===== config.mk =====
export PLATFORM = asap7
export DESIGN_NAME = control_sequencer
export DESIGN_NICKNAME = d
export VERILOG_FILES = /design/src/rtl/cpu_ctrl_pkg.sv /design/src/rtl/reg_decoder.sv /design/src/rtl/control_sequencer.sv
export SDC_FILE = /design/constraint.sdc
export NUM_CORES = 1
export LEC_CHECK = 0
export ABC_AREA = 1
export BUFFER_PORTS_ARGS = -buffer_cell BUFx2_ASAP7_75t_R
export CORE_MARGIN = 1
export CORE_UTILIZATION = 48
export CORNER = BC
export DETAILED_ROUTE_END_ITERATION = 6
export GPL_ROUTABILITY_DRIVEN = 0
export MAX_ROUTING_LAYER = M5
export PLACE_DENSITY = 0.88
export SYNTH_ARGS = -nofsm -noshare
export SYNTH_HDL_FRONTEND = slang
export SYNTH_HIERARCHICAL = 1
export SYNTH_MINIMUM_KEEP_SIZE = 0
export SYNTH_SLANG_ARGS = --single-unit
export TNS_END_PERCENT = 30

===== constraint.sdc =====
# times in ps, capacitances in fF
create_clock -name Clock -period 200 [get_ports Clock]
set_clock_uncertainty 10 [all_clocks]
set_input_delay 30 -clock Clock [delete_from_list [all_inputs] [get_ports Clock]]
set_output_delay 30 -clock Clock [all_outputs]
set_load 1 [all_outputs]

===== src/rtl/cpu_ctrl_pkg.sv =====
// Shared definitions for the hardwired CPU control sequencer.
// Covers opcode encodings, the state encoding and opcode classification helpers.
package cpu_ctrl_pkg;

    localparam int OPC_W = 5;

    localparam logic [OPC_W-1:0] OP_ADD  = 5'b00011;
    localparam logic [OPC_W-1:0] OP_SUB  = 5'b00100;
    localparam logic [OPC_W-1:0] OP_SHR  = 5'b00101;
    localparam logic [OPC_W-1:0] OP_SHL  = 5'b00110;
    localparam logic [OPC_W-1:0] OP_ROR  = 5'b00111;
    localparam logic [OPC_W-1:0] OP_ROL  = 5'b01000;
    localparam logic [OPC_W-1:0] OP_AND  = 5'b01001;
    localparam logic [OPC_W-1:0] OP_OR   = 5'b01010;
    localparam logic [OPC_W-1:0] OP_MUL  = 5'b01111;
    localparam logic [OPC_W-1:0] OP_DIV  = 5'b10000;
    localparam logic [OPC_W-1:0] OP_NOP  = 5'b11010;
    localparam logic [OPC_W-1:0] OP_HALT = 5'b11011;

    typedef enum logic [3:0] {
        ST_IDLE,
        ST_T0,
        ST_T1,
        ST_T1W,
        ST_T2,
        ST_T3,
        ST_T4,
        ST_T5,
        ST_T6,
        ST_HALTED,
        ST_FAULT
    } state_t;

    function automatic logic is_alu_op(input logic [OPC_W-1:0] op);
        case (op)
            OP_ADD, OP_SUB, OP_SHR, OP_SHL,
            OP_ROR, OP_ROL, OP_AND, OP_OR: return 1'b1;
            default:                       return 1'b0;
        endcase
    endfunction

    function automatic logic is_muldiv(input logic [OPC_W-1:0] op);
        return (op == OP_MUL) || (op == OP_DIV);
    endfunction

    function automatic logic is_legal_op(input logic [OPC_W-1:0] op);
        return is_alu_op(op) || is_muldiv(op) || (op == OP_NOP) || (op == OP_HALT);
    endfunction

endpackage


===== src/rtl/reg_decoder.sv =====
// Register index to one-hot select decoder; flags indices beyond the register file.
module reg_decoder #(
    parameter int NUM_REGS  = 16,
    parameter int REG_IDX_W = 4
) (
    input  logic [REG_IDX_W-1:0] i_idx,
    output logic [NUM_REGS-1:0]  o_onehot,
    output logic                 o_out_of_range
);

    always_comb begin
        o_onehot = '0;
        for (int i = 0; i < NUM_REGS; i++) begin
            o_onehot[i] = (32'(i_idx) == 32'(i));
        end
        o_out_of_range = (32'(i_idx) >= 32'(NUM_REGS));
    end

endmodule


===== src/rtl/control_sequencer.sv =====
// Hardwired multi-cycle control unit: fetch with memory handshake, decode, and
// sequencing of datapath strobes for ALU, MUL/DIV, NOP and HALT instructions.
module control_sequencer
    import cpu_ctrl_pkg::*;
#(
    parameter int DATA_W      = 32,
    parameter int NUM_REGS    = 16,
    parameter int REG_IDX_W   = 4,
    parameter int MEM_TIMEOUT = 15,
    parameter int CNT_W       = 16
) (
    input  logic                Clock,
    input  logic                Clear,
    input  logic                Run,
    input  logic                MemReady,
    input  logic [DATA_W-1:0]   IR,
    output logic                PCout,
    output logic                Zlowout,
    output logic                Zhighout,
    output logic                MDRout,
    output logic                MARin,
    output logic                PCin,
    output logic                MDRin,
    output logic                IRin,
    output logic                Yin,
    output logic                Zin,
    output logic                HIin,
    output logic                LOin,
    output logic                IncPC,
    output logic                Read,
    output logic [OPC_W-1:0]    ALU_op,
    output logic [NUM_REGS-1:0] Rin,
    output logic [NUM_REGS-1:0] Rout,
    output logic                Done,
    output logic                Halted,
    output logic                Fault,
    output logic [CNT_W-1:0]    Retired
);

    localparam int OPC_LSB = DATA_W - OPC_W;
    localparam int RA_MSB  = OPC_LSB - 1;
    localparam int RB_MSB  = RA_MSB - REG_IDX_W;
    localparam int RC_MSB  = RB_MSB - REG_IDX_W;
    localparam int LOW_W   = RC_MSB + 1 - REG_IDX_W;
    localparam int TO_W    = $clog2(MEM_TIMEOUT + 1);

    state_t               r_state;
    state_t               w_next;
    state_t               w_after_retire;
    logic [TO_W-1:0]      r_wait;
    logic [CNT_W-1:0]     r_retired;

    logic [OPC_W-1:0]     w_opcode;
    logic [REG_IDX_W-1:0] w_ra;
    logic [REG_IDX_W-1:0] w_rb;
    logic [REG_IDX_W-1:0] w_rc;
    logic [NUM_REGS-1:0]  w_ra_oh;
    logic [NUM_REGS-1:0]  w_rb_oh;
    logic [NUM_REGS-1:0]  w_rc_oh;
    logic                 w_ra_oor;
    logic                 w_rb_oor;
    logic                 w_rc_oor;
    logic                 w_legal;
    logic                 w_timeout;
    logic                 w_unused_ir;

    assign w_opcode    = IR[DATA_W-1 -: OPC_W];
    assign w_ra        = IR[RA_MSB -: REG_IDX_W];
    assign w_rb        = IR[RB_MSB -: REG_IDX_W];
    assign w_rc        = IR[RC_MSB -: REG_IDX_W];
    assign w_unused_ir = ^IR[LOW_W-1:0];

    reg_decoder #(.NUM_REGS(NUM_REGS), .REG_IDX_W(REG_IDX_W)) u_dec_ra (
        .i_idx          (w_ra),
        .o_onehot       (w_ra_oh),
        .o_out_of_range (w_ra_oor)
    );

    reg_decoder #(.NUM_REGS(NUM_REGS), .REG_IDX_W(REG_IDX_W)) u_dec_rb (
        .i_idx          (w_rb),
        .o_onehot       (w_rb_oh),
        .o_out_of_range (w_rb_oor)
    );

    reg_decoder #(.NUM_REGS(NUM_REGS), .REG_IDX_W(REG_IDX_W)) u_dec_rc (
        .i_idx          (w_rc),
        .o_onehot       (w_rc_oh),
        .o_out_of_range (w_rc_oor)
    );

    assign w_legal        = is_legal_op(w_opcode) && !w_ra_oor && !w_rb_oor && !w_rc_oor;
    assign w_timeout      = (r_wait == TO_W'(MEM_TIMEOUT - 1));
    assign w_after_retire = Run ? ST_T0 : ST_IDLE;
    assign Retired        = r_retired;

    always_ff @(posedge Clock) begin
        if (Clear) begin
            r_state <= ST_IDLE;
        end else begin
            r_state <= w_next;
        end
    end

    // Wait counter only runs while stalled in T1W; any other state clears it.
    always_ff @(posedge Clock) begin
        if (Clear) begin
            r_wait <= '0;
        end else if (r_state == ST_T1W && !MemReady) begin
            r_wait <= r_wait + 1'b1;
        end else begin
            r_wait <= '0;
        end
    end

    always_ff @(posedge Clock) begin
        if (Clear) begin
            r_retired <= '0;
        end else if (Done) begin
            r_retired <= r_retired + 1'b1;
        end
    end

    always_comb begin
        w_next   = r_state;
        PCout    = 1'b0;
        Zlowout  = 1'b0;
        Zhighout = 1'b0;
        MDRout   = 1'b0;
        MARin    = 1'b0;
        PCin     = 1'b0;
        MDRin    = 1'b0;
        IRin     = 1'b0;
        Yin      = 1'b0;
        Zin      = 1'b0;
        HIin     = 1'b0;
        LOin     = 1'b0;
        IncPC    = 1'b0;
        Read     = 1'b0;
        ALU_op   = '0;
        Rin      = '0;
        Rout     = '0;
        Done     = 1'b0;
        Halted   = 1'b0;
        Fault    = 1'b0;

        case (r_state)
            ST_IDLE: begin
                if (Run) w_next = ST_T0;
            end
            ST_T0: begin
                PCout  = 1'b1;
                MARin  = 1'b1;
                IncPC  = 1'b1;
                Zin    = 1'b1;
                ALU_op = OP_ADD;
                w_next = ST_T1;
            end
            ST_T1: begin
                Zlowout = 1'b1;
                PCin    = 1'b1;
                Read    = 1'b1;
                MDRin   = 1'b1;
                w_next  = MemReady ? ST_T2 : ST_T1W;
            end
            // Data arriving on the last allowed wait cycle still wins over the timeout.
            ST_T1W: begin
                Read  = 1'b1;
                MDRin = 1'b1;
                if (MemReady)       w_next = ST_T2;
                else if (w_timeout) w_next = ST_FAULT;
            end
            ST_T2: begin
                MDRout = 1'b1;
                IRin   = 1'b1;
                w_next = ST_T3;
            end
            ST_T3: begin
                if (!w_legal) begin
                    w_next = ST_FAULT;
                end else if (w_opcode == OP_NOP) begin
                    Done   = 1'b1;
                    w_next = w_after_retire;
                end else if (w_opcode == OP_HALT) begin
                    w_next = ST_HALTED;
                end else begin
                    Rout   = w_rb_oh;
                    Yin    = 1'b1;
                    w_next = ST_T4;
                end
            end
            ST_T4: begin
                Rout   = w_rc_oh;
                Zin    = 1'b1;
                ALU_op = w_opcode;
                w_next = ST_T5;
            end
            ST_T5: begin
                Zlowout = 1'b1;
                if (is_muldiv(w_opcode)) begin
                    LOin   = 1'b1;
                    w_next = ST_T6;
                end else begin
                    Rin    = w_ra_oh;
                    Done   = 1'b1;
                    w_next = w_after_retire;
                end
            end
            ST_T6: begin
                Zhighout = 1'b1;
                HIin     = 1'b1;
                Done     = 1'b1;
                w_next   = w_after_retire;
            end
            ST_HALTED: begin
                Halted = 1'b1;
            end
            ST_FAULT: begin
                Fault = 1'b1;
            end
            default: begin
                w_next = ST_IDLE;
            end
        endcase
    end

endmodule

# ---- Word level (Yosys, flattened, before mapping)
# Memories as Yosys holds them, arrays and structs flattened.
# Cells that the tools add are included.
dict set report classes {
  n_addsub 2
  eq_ne 62
  n_mux 37
  bitwise 2
  reduce_logical 16
}
# op n
set ops {}
lappend ops {{$eq A4 B4 Y1 const B} 28}
lappend ops {{$mux W16} 5}
lappend ops {{$eq A4 B3 Y1 const B} 16}
lappend ops {{$pmux W4 S10} 1}
lappend ops {{$eq A4 B2 Y1 const B} 8}
lappend ops {{$pmux W16 S2} 1}
lappend ops {{$mux W4} 7}
lappend ops {{$mux W1} 20}
lappend ops {{$add A16 B1 Y16 const B} 1}
lappend ops {{$eq A4 B1 Y1 const B} 4}
lappend ops {{$logic_not A4 Y1} 4}
lappend ops {{$eq A5 B5 Y1 const B} 3}
lappend ops {{$pmux W5 S2} 1}
lappend ops {{$reduce_or A2 Y1} 5}
lappend ops {{$eq A5 B4 Y1 const B} 1}
lappend ops {{$add A4 B1 Y4 const B} 1}
lappend ops {{$logic_or A1 B1 Y1} 4}
lappend ops {{$mux W3} 1}
lappend ops {{$ne A3 B3 Y1 const B} 1}
lappend ops {{$pmux W1 S3} 1}
lappend ops {{$reduce_and A3 Y1} 1}
lappend ops {{$ne A2 B2 Y1 const B} 1}
lappend ops {{$not A1 Y1} 2}
lappend ops {{$logic_and A1 B1 Y1} 1}
lappend ops {{$logic_not A1 Y1} 1}
dict set report word_totals {
  register_bits 24
  rom_bits 16
  output_inout_bits 70
  wordCells 123
  n_memories 1
}
# memory words word_bits read_ports rd_ports_with_merged_regs write_ports line
set mem_list {}
lappend mem_list {{(no name shown)} 16 1 1 0 0 cpu_ctrl_pkg.sv:35} ;# case (op)

# ---- Longest topological paths before layout
# Gate-level depths: netlist of run 1.
dict set report depth {
  depth_word 7
  depth_mapped 10
}

# ---- Hierarchy
# Netlist of run 1, hierarchy kept.
# mod n_inst cells_each area_per_inst_um2 seq_area_each_um2
set by_module_without_submodules {}
lappend by_module_without_submodules {control_sequencer 1 303 32.149 6.998}
lappend by_module_without_submodules {reg_decoder 3 32 3.018 0.000}

# ---- Worst setup path before layout of run 1
# No wires, ideal clock.
dict set report synth_path {
  path_type {register to output}
  start {register r_state[0]}
  end {output Rout[12]}
  t_arrival_ps 178.9
  setup_slack_ps -18.9
  stages_incl_launch_ff 8
  cell_sequence {DFFHQNx1 INVx1 NOR2x1 NAND2x1 INVx2 BUFx3 NAND2x1 OAI21x1}
}
dict set report synth_between {
  elab_chain_cells 2
}
# item line
set synth_lines {}
lappend synth_lines {{start: declaration} control_sequencer.sv:47} ;# state_t r_state;
lappend synth_lines {{start signal: assignment} control_sequencer.sv:100} ;# r_state <= w_next;
lappend synth_lines {{$eq A4 B3 Y1} control_sequencer.sv:146} ;# case (r_state)
lappend synth_lines {{$pmux W16 S2 *} control_sequencer.sv:146}
lappend synth_lines {{end: declaration} control_sequencer.sv:33} ;# output logic [NUM_REGS-1:0] Rout,
# Mark *: on every way between the ends. The rest lies on a longest branch, timed or not.

# ---- Worst setup path after layout of run 1
dict set report layout_path {
  start {register r_state[1]}
  end {output Rout[3]}
}
# The elaborated chain is that of the path after synthesis.

==> metrics.cfg, run 1 <==
[layout]
final_cell_count_no_fill = 599
diodes = 0
syn2layout_area_growth_pct = 33.2
seqCellArea_um2 = 7.06
multi_input_area_um2 = 29.6
final_common_cell = NOR2x1
fill_cells = 402
layout-drive-gt1-share_pct = 44.8
nets = 568
layout_common_cells = 70 x NOR2x1, 69 x BUFx2, 67 x BUFx3, 56 x NAND2x1, 46 x INVx1

[yosys]
ys_seq_elements = 24
ys_seq_area_share_pct = 17.0
synthCells = 399
yosys.area.top_type_share_pct = 17.0
synthXorXnorAreaFrac_pct = 1.17
syn-cell-area_um2 = 41.2
synth_area_per_cell_um2 = 0.103
synth_top_cell_by_area = DFFHQNx1
syn_nets = 435
synth-simple-area-share_pct = 53.5
ys_warn_count = 35
synth-compound-area-share_pct = 15.9
netlist_top_cells_area = DFFHQNx1 17%, NOR2x1 15%, NAND2x1 13%
synthArstFlopShare_pct = 0
synth_comb_area_leader = simple AND/OR/NAND/NOR gates
ys.flop_type = DFFHQNx1
yosysUniqueCellTypes = 31
yosys.area_share.adder_pct = 0

[power_and_ir_drop]
leakage_uw = 0.0388
vdd_ir_drop_max_mv = 6.59
powerDensity_mw_per_mm2 = 15600
power.switching_uw = 363
p_int_uw = 494
comb_power_share_pct = 62.8
p_seq_share_pct = 27.1
power_uw = 857
clockPowerShare_pct = 10.1
netSwitchingFraction_pct = 42.3

[critical_path]
crit_path_start_kind = flip-flop
crit_type = reg -> out
reg2reg_slack_ps = -17
crit_fanout = 6
cp.required_ps = 160
endpoint_kind = output port
arrival_ps = 203

[sta]
maxSlewHeadroom_pct = 87.5
worst_pin_slew_ps = 40.1
period_minus_slack_ps = 243
hold_viol = 0
drv_slew = 0
period_share_pct = 121
rsz0062_at_grt = yes
setup_tns_ps = -1676
fmax_mhz = 4120
setup_slack_ps = -42.7
setup_violations = 63

[floorplan]
die_area_um2 = 127
die_y_um = 11.3
rows = 34
ioPinCount = 106
initial_core_util_pct = 48.6
core_area_um2 = 84.8
die_w_um = 11.3

[detailed_routing]
ant_nets = 0
drc = 0
wire_per_inst_um = 1.50
vias = 3535
first_iter_violations = 20
via_per_inst = 5.90
wl_um = 900
first_pass_iters = 4

[run_status]
status = finished with violations
violations = negative setup slack

[placed_design]
dp.cells = 584
port_buffers = 90
post-place-ws_ps = -22.5
dp_hpwl_um = 737

[global_routing]
grt_overflow = 0
grt_pass1_vias = 3530
grt_max_degree = 19
grt_usage_pct = 11.3
grt_pass1_wl_um = 1470

[clocking]
cts-root-buf = BUFx2
cts_sinks = 24
clk_latency_ps = 39
cts_tree = built
cts_made_buffers = 3
clockBufferDepth = 2
clkTransAtPathRegs_ps = 35
htreeDepth = 1

[run]
cap_violations = 0

[min_path]
hold_path.class = in -> reg

==> kinds of logic after synthesis <==
kind of cell | count (synthesis)
buffers and inverters | 86
AO/OA/AOI/OAI | 58
other | 3
AND/OR/NAND/NOR | 225
flip-flops | 24
XOR/XNOR | 3
==> per-stage QoR <==
step | utilization (%) | instance area [um2] | hold slack [ps]
floorplan | - | 41.4 | 24.7
global placement | 62.2 | 52.7 | 25.9
detailed placement | 62.2 | 52.7 | 26.2
CTS | 63.8 | 54.0 | 6.37
global route | 64.7 | 54.9 | 5.83
finish | 64.7 | 54.9 | 6.31
==> sequential cells by signal (all words and copies together) (netlist names) <==
| name | count |
|---|---|
| r_state | 4 |
| Retired | 16 |
| r_wait | 4 |
==> area by class of cell <==
cell class | instances | share of cell area, %
inverter | 70 | 6.67
clock buffer | 3 | 0.399
tap | 68 | 3.61
multi-input combinational | 286 | 54.0
timing repair inverter | 2 | 0.292
timing repair buffer | 142 | 21.8
sequential | 24 | 12.9
clock inverter | 1 | 0.133
tie | 3 | 0.239
==> power groups by stage <==
stage               Sequential, uW  Combinational (uW)  Clock (uW)
finish                         232                 539        86.5
global route                   233                 559        91.6
CTS                            232                 513        87.3
detailed placement             237                 485           0
global placement               236                 480           0
floorplan                      237                 327           0
==> worst max-delay path, stage by stage (launching register included) <==
cell,delay [ps]
DFFHQNx2,56
INVx2,10
OR4x1,28
NOR2x1,13
NAND2x2,11
BUFx3,19
OAI21x1,9
BUFx2,15
==> routing by layer <==
layer  up-vias  wire (um)  track usage (%)
M2        1827        309             18.0
M7           -          0                -
M4          49         75             2.49
M5           0         42             2.35
M3         176        472             18.9
M1        1483          -                -
M6           0          0                -
==> repair_timing <==
action | 4_1_cts | 5_1_grt
setup endpoints to repair | 53 | 71
hold buffers | 2 | 0
hold endpoints to repair | 6 | 0
resized for setup | 39 | 10
pin swaps | 8 | 7
gates cloned | 1 | 2
setup buffers | 1 | 7
==> synth_stat cells, types with 2 or more instances <==
| library cell | n |
|---|---|
| BUFx6f | 2 |
| NAND3x1 | 3 |
| NAND2x1 | 59 |
| AND3x1 | 30 |
| OA21x2 | 3 |
| DFFHQNx1 | 24 |
| NOR2x1 | 72 |
| NOR3x1 | 5 |
| BUFx2 | 12 |
| AO21x1 | 8 |
| INVx1 | 51 |
| INVx3 | 9 |
| AOI21x1 | 18 |
| TIELOx1 | 3 |
| AND2x2 | 19 |
| NOR2x2 | 2 |
| OAI21x1 | 28 |
| AND4x1 | 4 |
| INVx2 | 9 |
| XOR2x2 | 2 |
| OR4x1 | 4 |
| NAND2x2 | 23 |
==> worst paths after layout <==
kind | start | end | cells after the start
worst max-delay path | r_state[1]$_SDFFE_PP0P_ | Rout[3] | 7
worst max register to register | r_state[3]$_SDFFE_PP0P_ | Retired[1]$_SDFFE_PP0P_ | 11
worst min register to register | Retired[10]$_SDFFE_PP0P_ | Retired[10]$_SDFFE_PP0P_ | 1
worst min-delay path | Run | r_state[0]$_SDFFE_PP0P_ | 4
Note: power is estimated with default switching activity, not from simulation.
==> inputs of run 2 (changes only) <==
--- a/config.mk
+++ b/config.mk
@@ -14,6 +14,7 @@
 export GPL_ROUTABILITY_DRIVEN = 0
 export MAX_ROUTING_LAYER = M5
 export PLACE_DENSITY = 0.88
+export SETUP_SLACK_MARGIN = 5.0
 export SYNTH_ARGS = -nofsm -noshare
 export SYNTH_HDL_FRONTEND = slang
 export SYNTH_HIERARCHICAL = 1
==> run 2 against run 1 <==
Net effect:
- the flow still finishes with violations (negative setup slack)
- flip-flop and latch count did not move
- register-to-register slack got worse by 4 ps
- first-iteration DRC count rose to 3.7 times the previous value
- non-clock buffer count rose by 4
- clock-buffer cell count stayed put
- sequential share of layout area fell by 0.52 points
- design area rose by 4.0%
- clock power fell by 3.2%
- setup slack got worse by 0.16 ps
- utilization rose by 2.6 points
- largest cell class unchanged
- highest routed layer unchanged
==> metrics.cfg, run 2 (same netlist as run 1, synthesis figures left out) <==
[run_status]
status = finished with violations
violations = negative setup slack

[layout]
nets = 571
diodes = 0
layout-drive-gt1-share_pct = 49.3
syn2layout_area_growth_pct = 38.5
layout_common_cells = 84 x BUFx3, 69 x NOR2x1, 53 x BUFx2, 45 x NAND2x2, 44 x INVx1
final_cell_count_no_fill = 602
final_common_cell = BUFx3
largest_reg_flops = 16

[clocking]
cts_made_buffers = 3
clkTransAtPathRegs_ps = 35
cts-root-buf = BUFx2
htreeDepth = 1
clk_latency_ps = 39
clockBufferDepth = 2
cts_tree = built
cts_sinks = 24

[floorplan]
rows = 34
initial_core_util_pct = 48.6
ioPinCount = 106
die_area_um2 = 127
die_y_um = 11.3
core_area_um2 = 84.8
die_w_um = 11.3

[power_and_ir_drop]
vdd_ir_drop_max_mv = 6.49
leakage_uw = 0.0420
power_uw = 890
powerDensity_mw_per_mm2 = 15600

[global_routing]
grt_usage_pct = 11.9
grt_max_degree = 19
grt_pass1_vias = 3618
grt_overflow = 0
grt_pass1_wl_um = 1540

[placed_design]
port_buffers = 90
post-place-ws_ps = -26.4
dp_hpwl_um = 765
dp.cells = 583

[detailed_routing]
drc = 0
first_iter_violations = 74
vias = 3571
wire_per_inst_um = 1.58
wl_um = 950
routed-wl-m3_um = 513
ant_nets = 0
wl_m4_um = 75
first_pass_iters = 3
via_per_inst = 5.93
wl_m2_um = 327

[critical_path]
path_common_cell = BUFx3
crit_slowest_cell = DFFHQNx2
slowest_delay_ps = 51
crit_type = reg -> out
arrival_ps = 203
endpoint_kind = output port
path_cells = INVx4 -> NOR2x2 -> BUFx3 -> NAND2x2 -> INVx6 -> NAND2x1 -> OAI21x1 -> BUFx3
cp.required_ps = 160
crit_path_start_kind = flip-flop
crit_fanout = 9

[min_path]
hold_path.class = in -> reg

[sta]
setup_slack_ps = -42.9
hold_viol = 0
period_minus_slack_ps = 243
worst_pin_slew_ps = 42.6
period_share_pct = 121
fmax_mhz = 4120
setup_violations = 67
rsz0062_at_grt = yes
drv_slew = 0
maxSlewHeadroom_pct = 86.7
holdWs_ps = 7.72

[run]
cap_violations = 0

## run 2: cell types whose count changed in the layout (fill, tap and decap cells not counted), moves of 3 or more
cell	previous run	this run
NAND2x2	26	45
BUFx2	69	53
BUFx3	67	84
NAND2x1	56	37
INVx3	14	10
INVx6	0	3
## run 2: routing by layer
metal	GRT usage, %	vias up	part of all wire, %
M3	20.0	169	54
M1	-	1489	-
M7	-	-	0
M4	2.36	45	7.9
M2	19.3	1868	34
M5	2.28	0	3.5
M6	-	0	0
## run 2: final timing paths
kind,startpoint,slack [ps],endpoint,cells after the start
worst max-delay path,r_state[3]$_SDFFE_PP0P_,-43,Rout[5],8
worst min-delay path,Clear,8,Retired[4]$_SDFFE_PP0P_,3
worst max register to register,r_state[3]$_SDFFE_PP0P_,-21,Retired[2]$_SDFFE_PP0P_,11
worst min register to register,Retired[8]$_SDFFE_PP0P_,27,Retired[8]$_SDFFE_PP0P_,1
## run 2: metrics by stage
step | setup TNS [ps] | utilization, % | instance area, um2
floorplan | -73.3 | - | 41.9
global placement | -523 | 62.3 | 52.8
detailed placement | -576 | 62.3 | 52.8
CTS | -1268 | 65.3 | 55.4
global route | -2272 | 67.3 | 57.1
finish | -1881 | 67.3 | 57.1
## run 2: cell type report
| cell class | count | area [um2] |
|---|---|---|
| flip-flops and latches | 24 | 7.04 |
| repair buffers | 146 | 12.8 |
| clock buffers | 3 | 0.219 |
| well taps | 68 | 1.98 |
| multi-input cells | 286 | 30.8 |
| repair inverters | 1 | 0.102 |
| tie cells | 3 | 0.131 |
| inverters | 70 | 3.92 |
| clock inverters | 1 | 0.0729 |
| fillers | 353 | 27.7 |
## run 2: critical path: cells and delay by family (launching register included)
| family | cells | cell delay [ps] |
|---|---|---|
| buf+inv | 4 | 56 |
| flops | 1 | 51 |
| simple gates | 3 | 44 |
| compound gates | 1 | 10 |
## run 2: report_power, final
group          switching, uW  total, uW  internal [uW]
sequential              19.2        227            208
clock                   60.1       83.7           23.5
combinational            299        579            281
total                    378        890            512
## run 2: what timing repair did
action	CTS	global route
hold endpoints to repair	6	0
setup endpoints to repair	69	72
setup buffers	7	3
pin swaps	25	7
cloned	0	3
hold buffers	2	0
resized for setup	63	30
==> inputs of run 3 (changes only) <==
--- a/config.mk
+++ b/config.mk
@@ -8,12 +8,11 @@
 export ABC_AREA = 1
 export BUFFER_PORTS_ARGS = -buffer_cell BUFx2_ASAP7_75t_R
 export CORE_MARGIN = 1
-export CORE_UTILIZATION = 48
+export CORE_UTILIZATION = 50
 export CORNER = BC
 export DETAILED_ROUTE_END_ITERATION = 6
 export GPL_ROUTABILITY_DRIVEN = 0
-export MAX_ROUTING_LAYER = M5
-export PLACE_DENSITY = 0.88
+export PLACE_DENSITY = 0.87
 export SETUP_SLACK_MARGIN = 5.0
 export SYNTH_ARGS = -nofsm -noshare
 export SYNTH_HDL_FRONTEND = slang
==> constraint.sdc (replaced) <==
# times in ps, capacitances in fF
create_clock -name Clock -period 240 [get_ports Clock]
set_clock_uncertainty 10 [all_clocks]
set_input_delay 36 -clock Clock [delete_from_list [all_inputs] [get_ports Clock]]
set_output_delay 36 -clock Clock [all_outputs]
set_load 1 [all_outputs]
==> run 3 against run 2 <==
Net effect:
- the run still ends with negative setup slack unresolved
- clock power shrank 27%
- flip-flop and latch count unchanged
- hold slack lost 2.5 ps
- critical path type unchanged
- critical endpoint is now Rout[1]
- largest power group unchanged
- highest routed layer unchanged
==> metrics.cfg, run 3 (same netlist as run 1, synthesis figures left out) <==
[sta]
rsz0062_at_grt = yes
maxSlewHeadroom_pct = 81.4
period_minus_slack_ps = 241
drv_slew = 0
setup_slack_ps = -0.774
setup_violations = 6
period_share_pct = 100
fmax_mhz = 4150
worst_pin_slew_ps = 59.5
hold_viol = 0

[clocking]
clkTransAtPathRegs_ps = 29
cts_tree = built
cts-root-buf = BUFx2
cts_made_buffers = 3
htreeDepth = 1
clockBufferDepth = 2
clk_latency_ps = 36
cts_sinks = 24

[floorplan]
rows = 33
core_area_um2 = 80.4
die_w_um = 11.1
die_y_um = 11.1
initial_core_util_pct = 51.3
ioPinCount = 106
die_area_um2 = 123

[critical_path]
cp.required_ps = 194
reg2reg_from = r_state[0]$_SDFFE_PP0P_
reg2reg_slack_ps = 13
crit_path_start_kind = flip-flop
crit_fanout = 6
crit_type = reg -> out
reg2reg_to = Retired[1]$_SDFFE_PP0P_
endpoint_kind = output port
critical_path.endpoint = Rout[1]
arrival_ps = 195
r2r.worst_path.cells = 11
startpoint = r_state[0]$_SDFFE_PP0P_

[power_and_ir_drop]
vdd_ir_drop_max_mv = 4.76
leakage_uw = 0.0348
powerDensity_mw_per_mm2 = 12200

[global_routing]
grt_pass1_vias = 3333
grt_overflow = 0
grt_pass1_wl_um = 1410
grt_max_degree = 19
grt_usage_pct = 8.52

[detailed_routing]
wl_um = 836
wire_per_inst_um = 1.47
first_pass_iters = 2
via_per_inst = 5.92
vias = 3365
ant_nets = 0
drc = 0
first_iter_violations = 42

[layout]
post-route-util_pct = 64.0
final_common_cell = BUFx2
diodes = 0
syn2layout_area_growth_pct = 24.7
nets = 540
multi_input_area_um2 = 29.2
final_cell_count_no_fill = 568
fill_cells = 431
layout_common_cells = 76 x BUFx2, 72 x NOR2x1, 57 x NAND2x1, 49 x INVx1, 37 x BUFx3
largest_reg_flops = 16
seqCellArea_um2 = 7.03
layout-drive-gt1-share_pct = 39.4

[placed_design]
dp.cells = 554
dp_hpwl_um = 720
port_buffers = 90

[min_path]
min_from = MemReady
hold_path.class = in -> reg

[run]
cap_violations = 0

[run_status]
violations = negative setup slack
status = finished with violations

==> run 3: cell types whose count changed in the layout (fill, tap and decap cells not counted), sizes merged <==
cell  change
INV       -1
BUF      -31
==> run 3: final cells by class <==
class                   instances  area share [%]
repair buffers                115            18.1
clock buffers                   3           0.426
flip-flops and latches         24            13.7
well taps                      66            3.74
repair inverters                1           0.142
inverters                      70            6.92
multi-input cells             286            56.8
tie cells                       3           0.255
==> run 3: per-stage QoR <==
stage               worst slack, ps  instance area (um2)  power [uW]  setup TNS (ps)  hold WS (ps)
global placement               2.29                 49.7         534               0          25.8
floorplan                      15.1                 41.2         463               0          25.1
global route                  -6.72                 51.4         650           -82.0          5.32
CTS                            1.32                 51.2         627               0          5.42
detailed placement             1.05                 49.7         537               0          26.2
finish                       -0.774                 51.4         629           -2.11          5.24
==> run 3: per-layer routing <==
layer	wire length, um	GRT usage (%)	up-vias
M1	-	-	1426
M2	296	17.8	1721
M3	430	18.4	173
M4	78	2.73	45
M5	30	2.12	0
M6	0	0	0
M7	0	0	-
==> run 3: how the worst min path moves through the flow <==
stage	depth (start not counted)	to	slack, ps
after global routing	3	r_state[2]$_SDFFE_PP0P_	5
final	3	r_state[2]$_SDFFE_PP0P_	5
after CTS	3	r_state[2]$_SDFFE_PP0P_	5
after floorplan	1	Retired[7]$_SDFFE_PP0P_	25
after global placement	1	Retired[8]$_SDFFE_PP0P_	26
after detailed placement	1	Retired[2]$_SDFFE_PP0P_	26
==> run 3: report_power, final <==
part           switching [uW]  internal, uW
clock                    44.2          17.2
combinational             213           167
sequential               14.3           173
total                     272           357
==> run 3: worst max-delay path, stage by stage, from the launching register on <==
cell and delay [ps]:
DFFHQNx1 43, BUFx3 17, OR4x1 31, NOR2x1 14, NAND2x2 11, BUFx6f 17
OAI21x1 10, BUFx3 14
==> run 3: what timing repair did <==
item	in CTS	in global routing
pin swaps	5	2
cloned	1	0
hold endpoints to repair	0	0
setup endpoints to repair	42	37
resized for setup	25	3
setup buffers	9	1
hold buffers	0	0
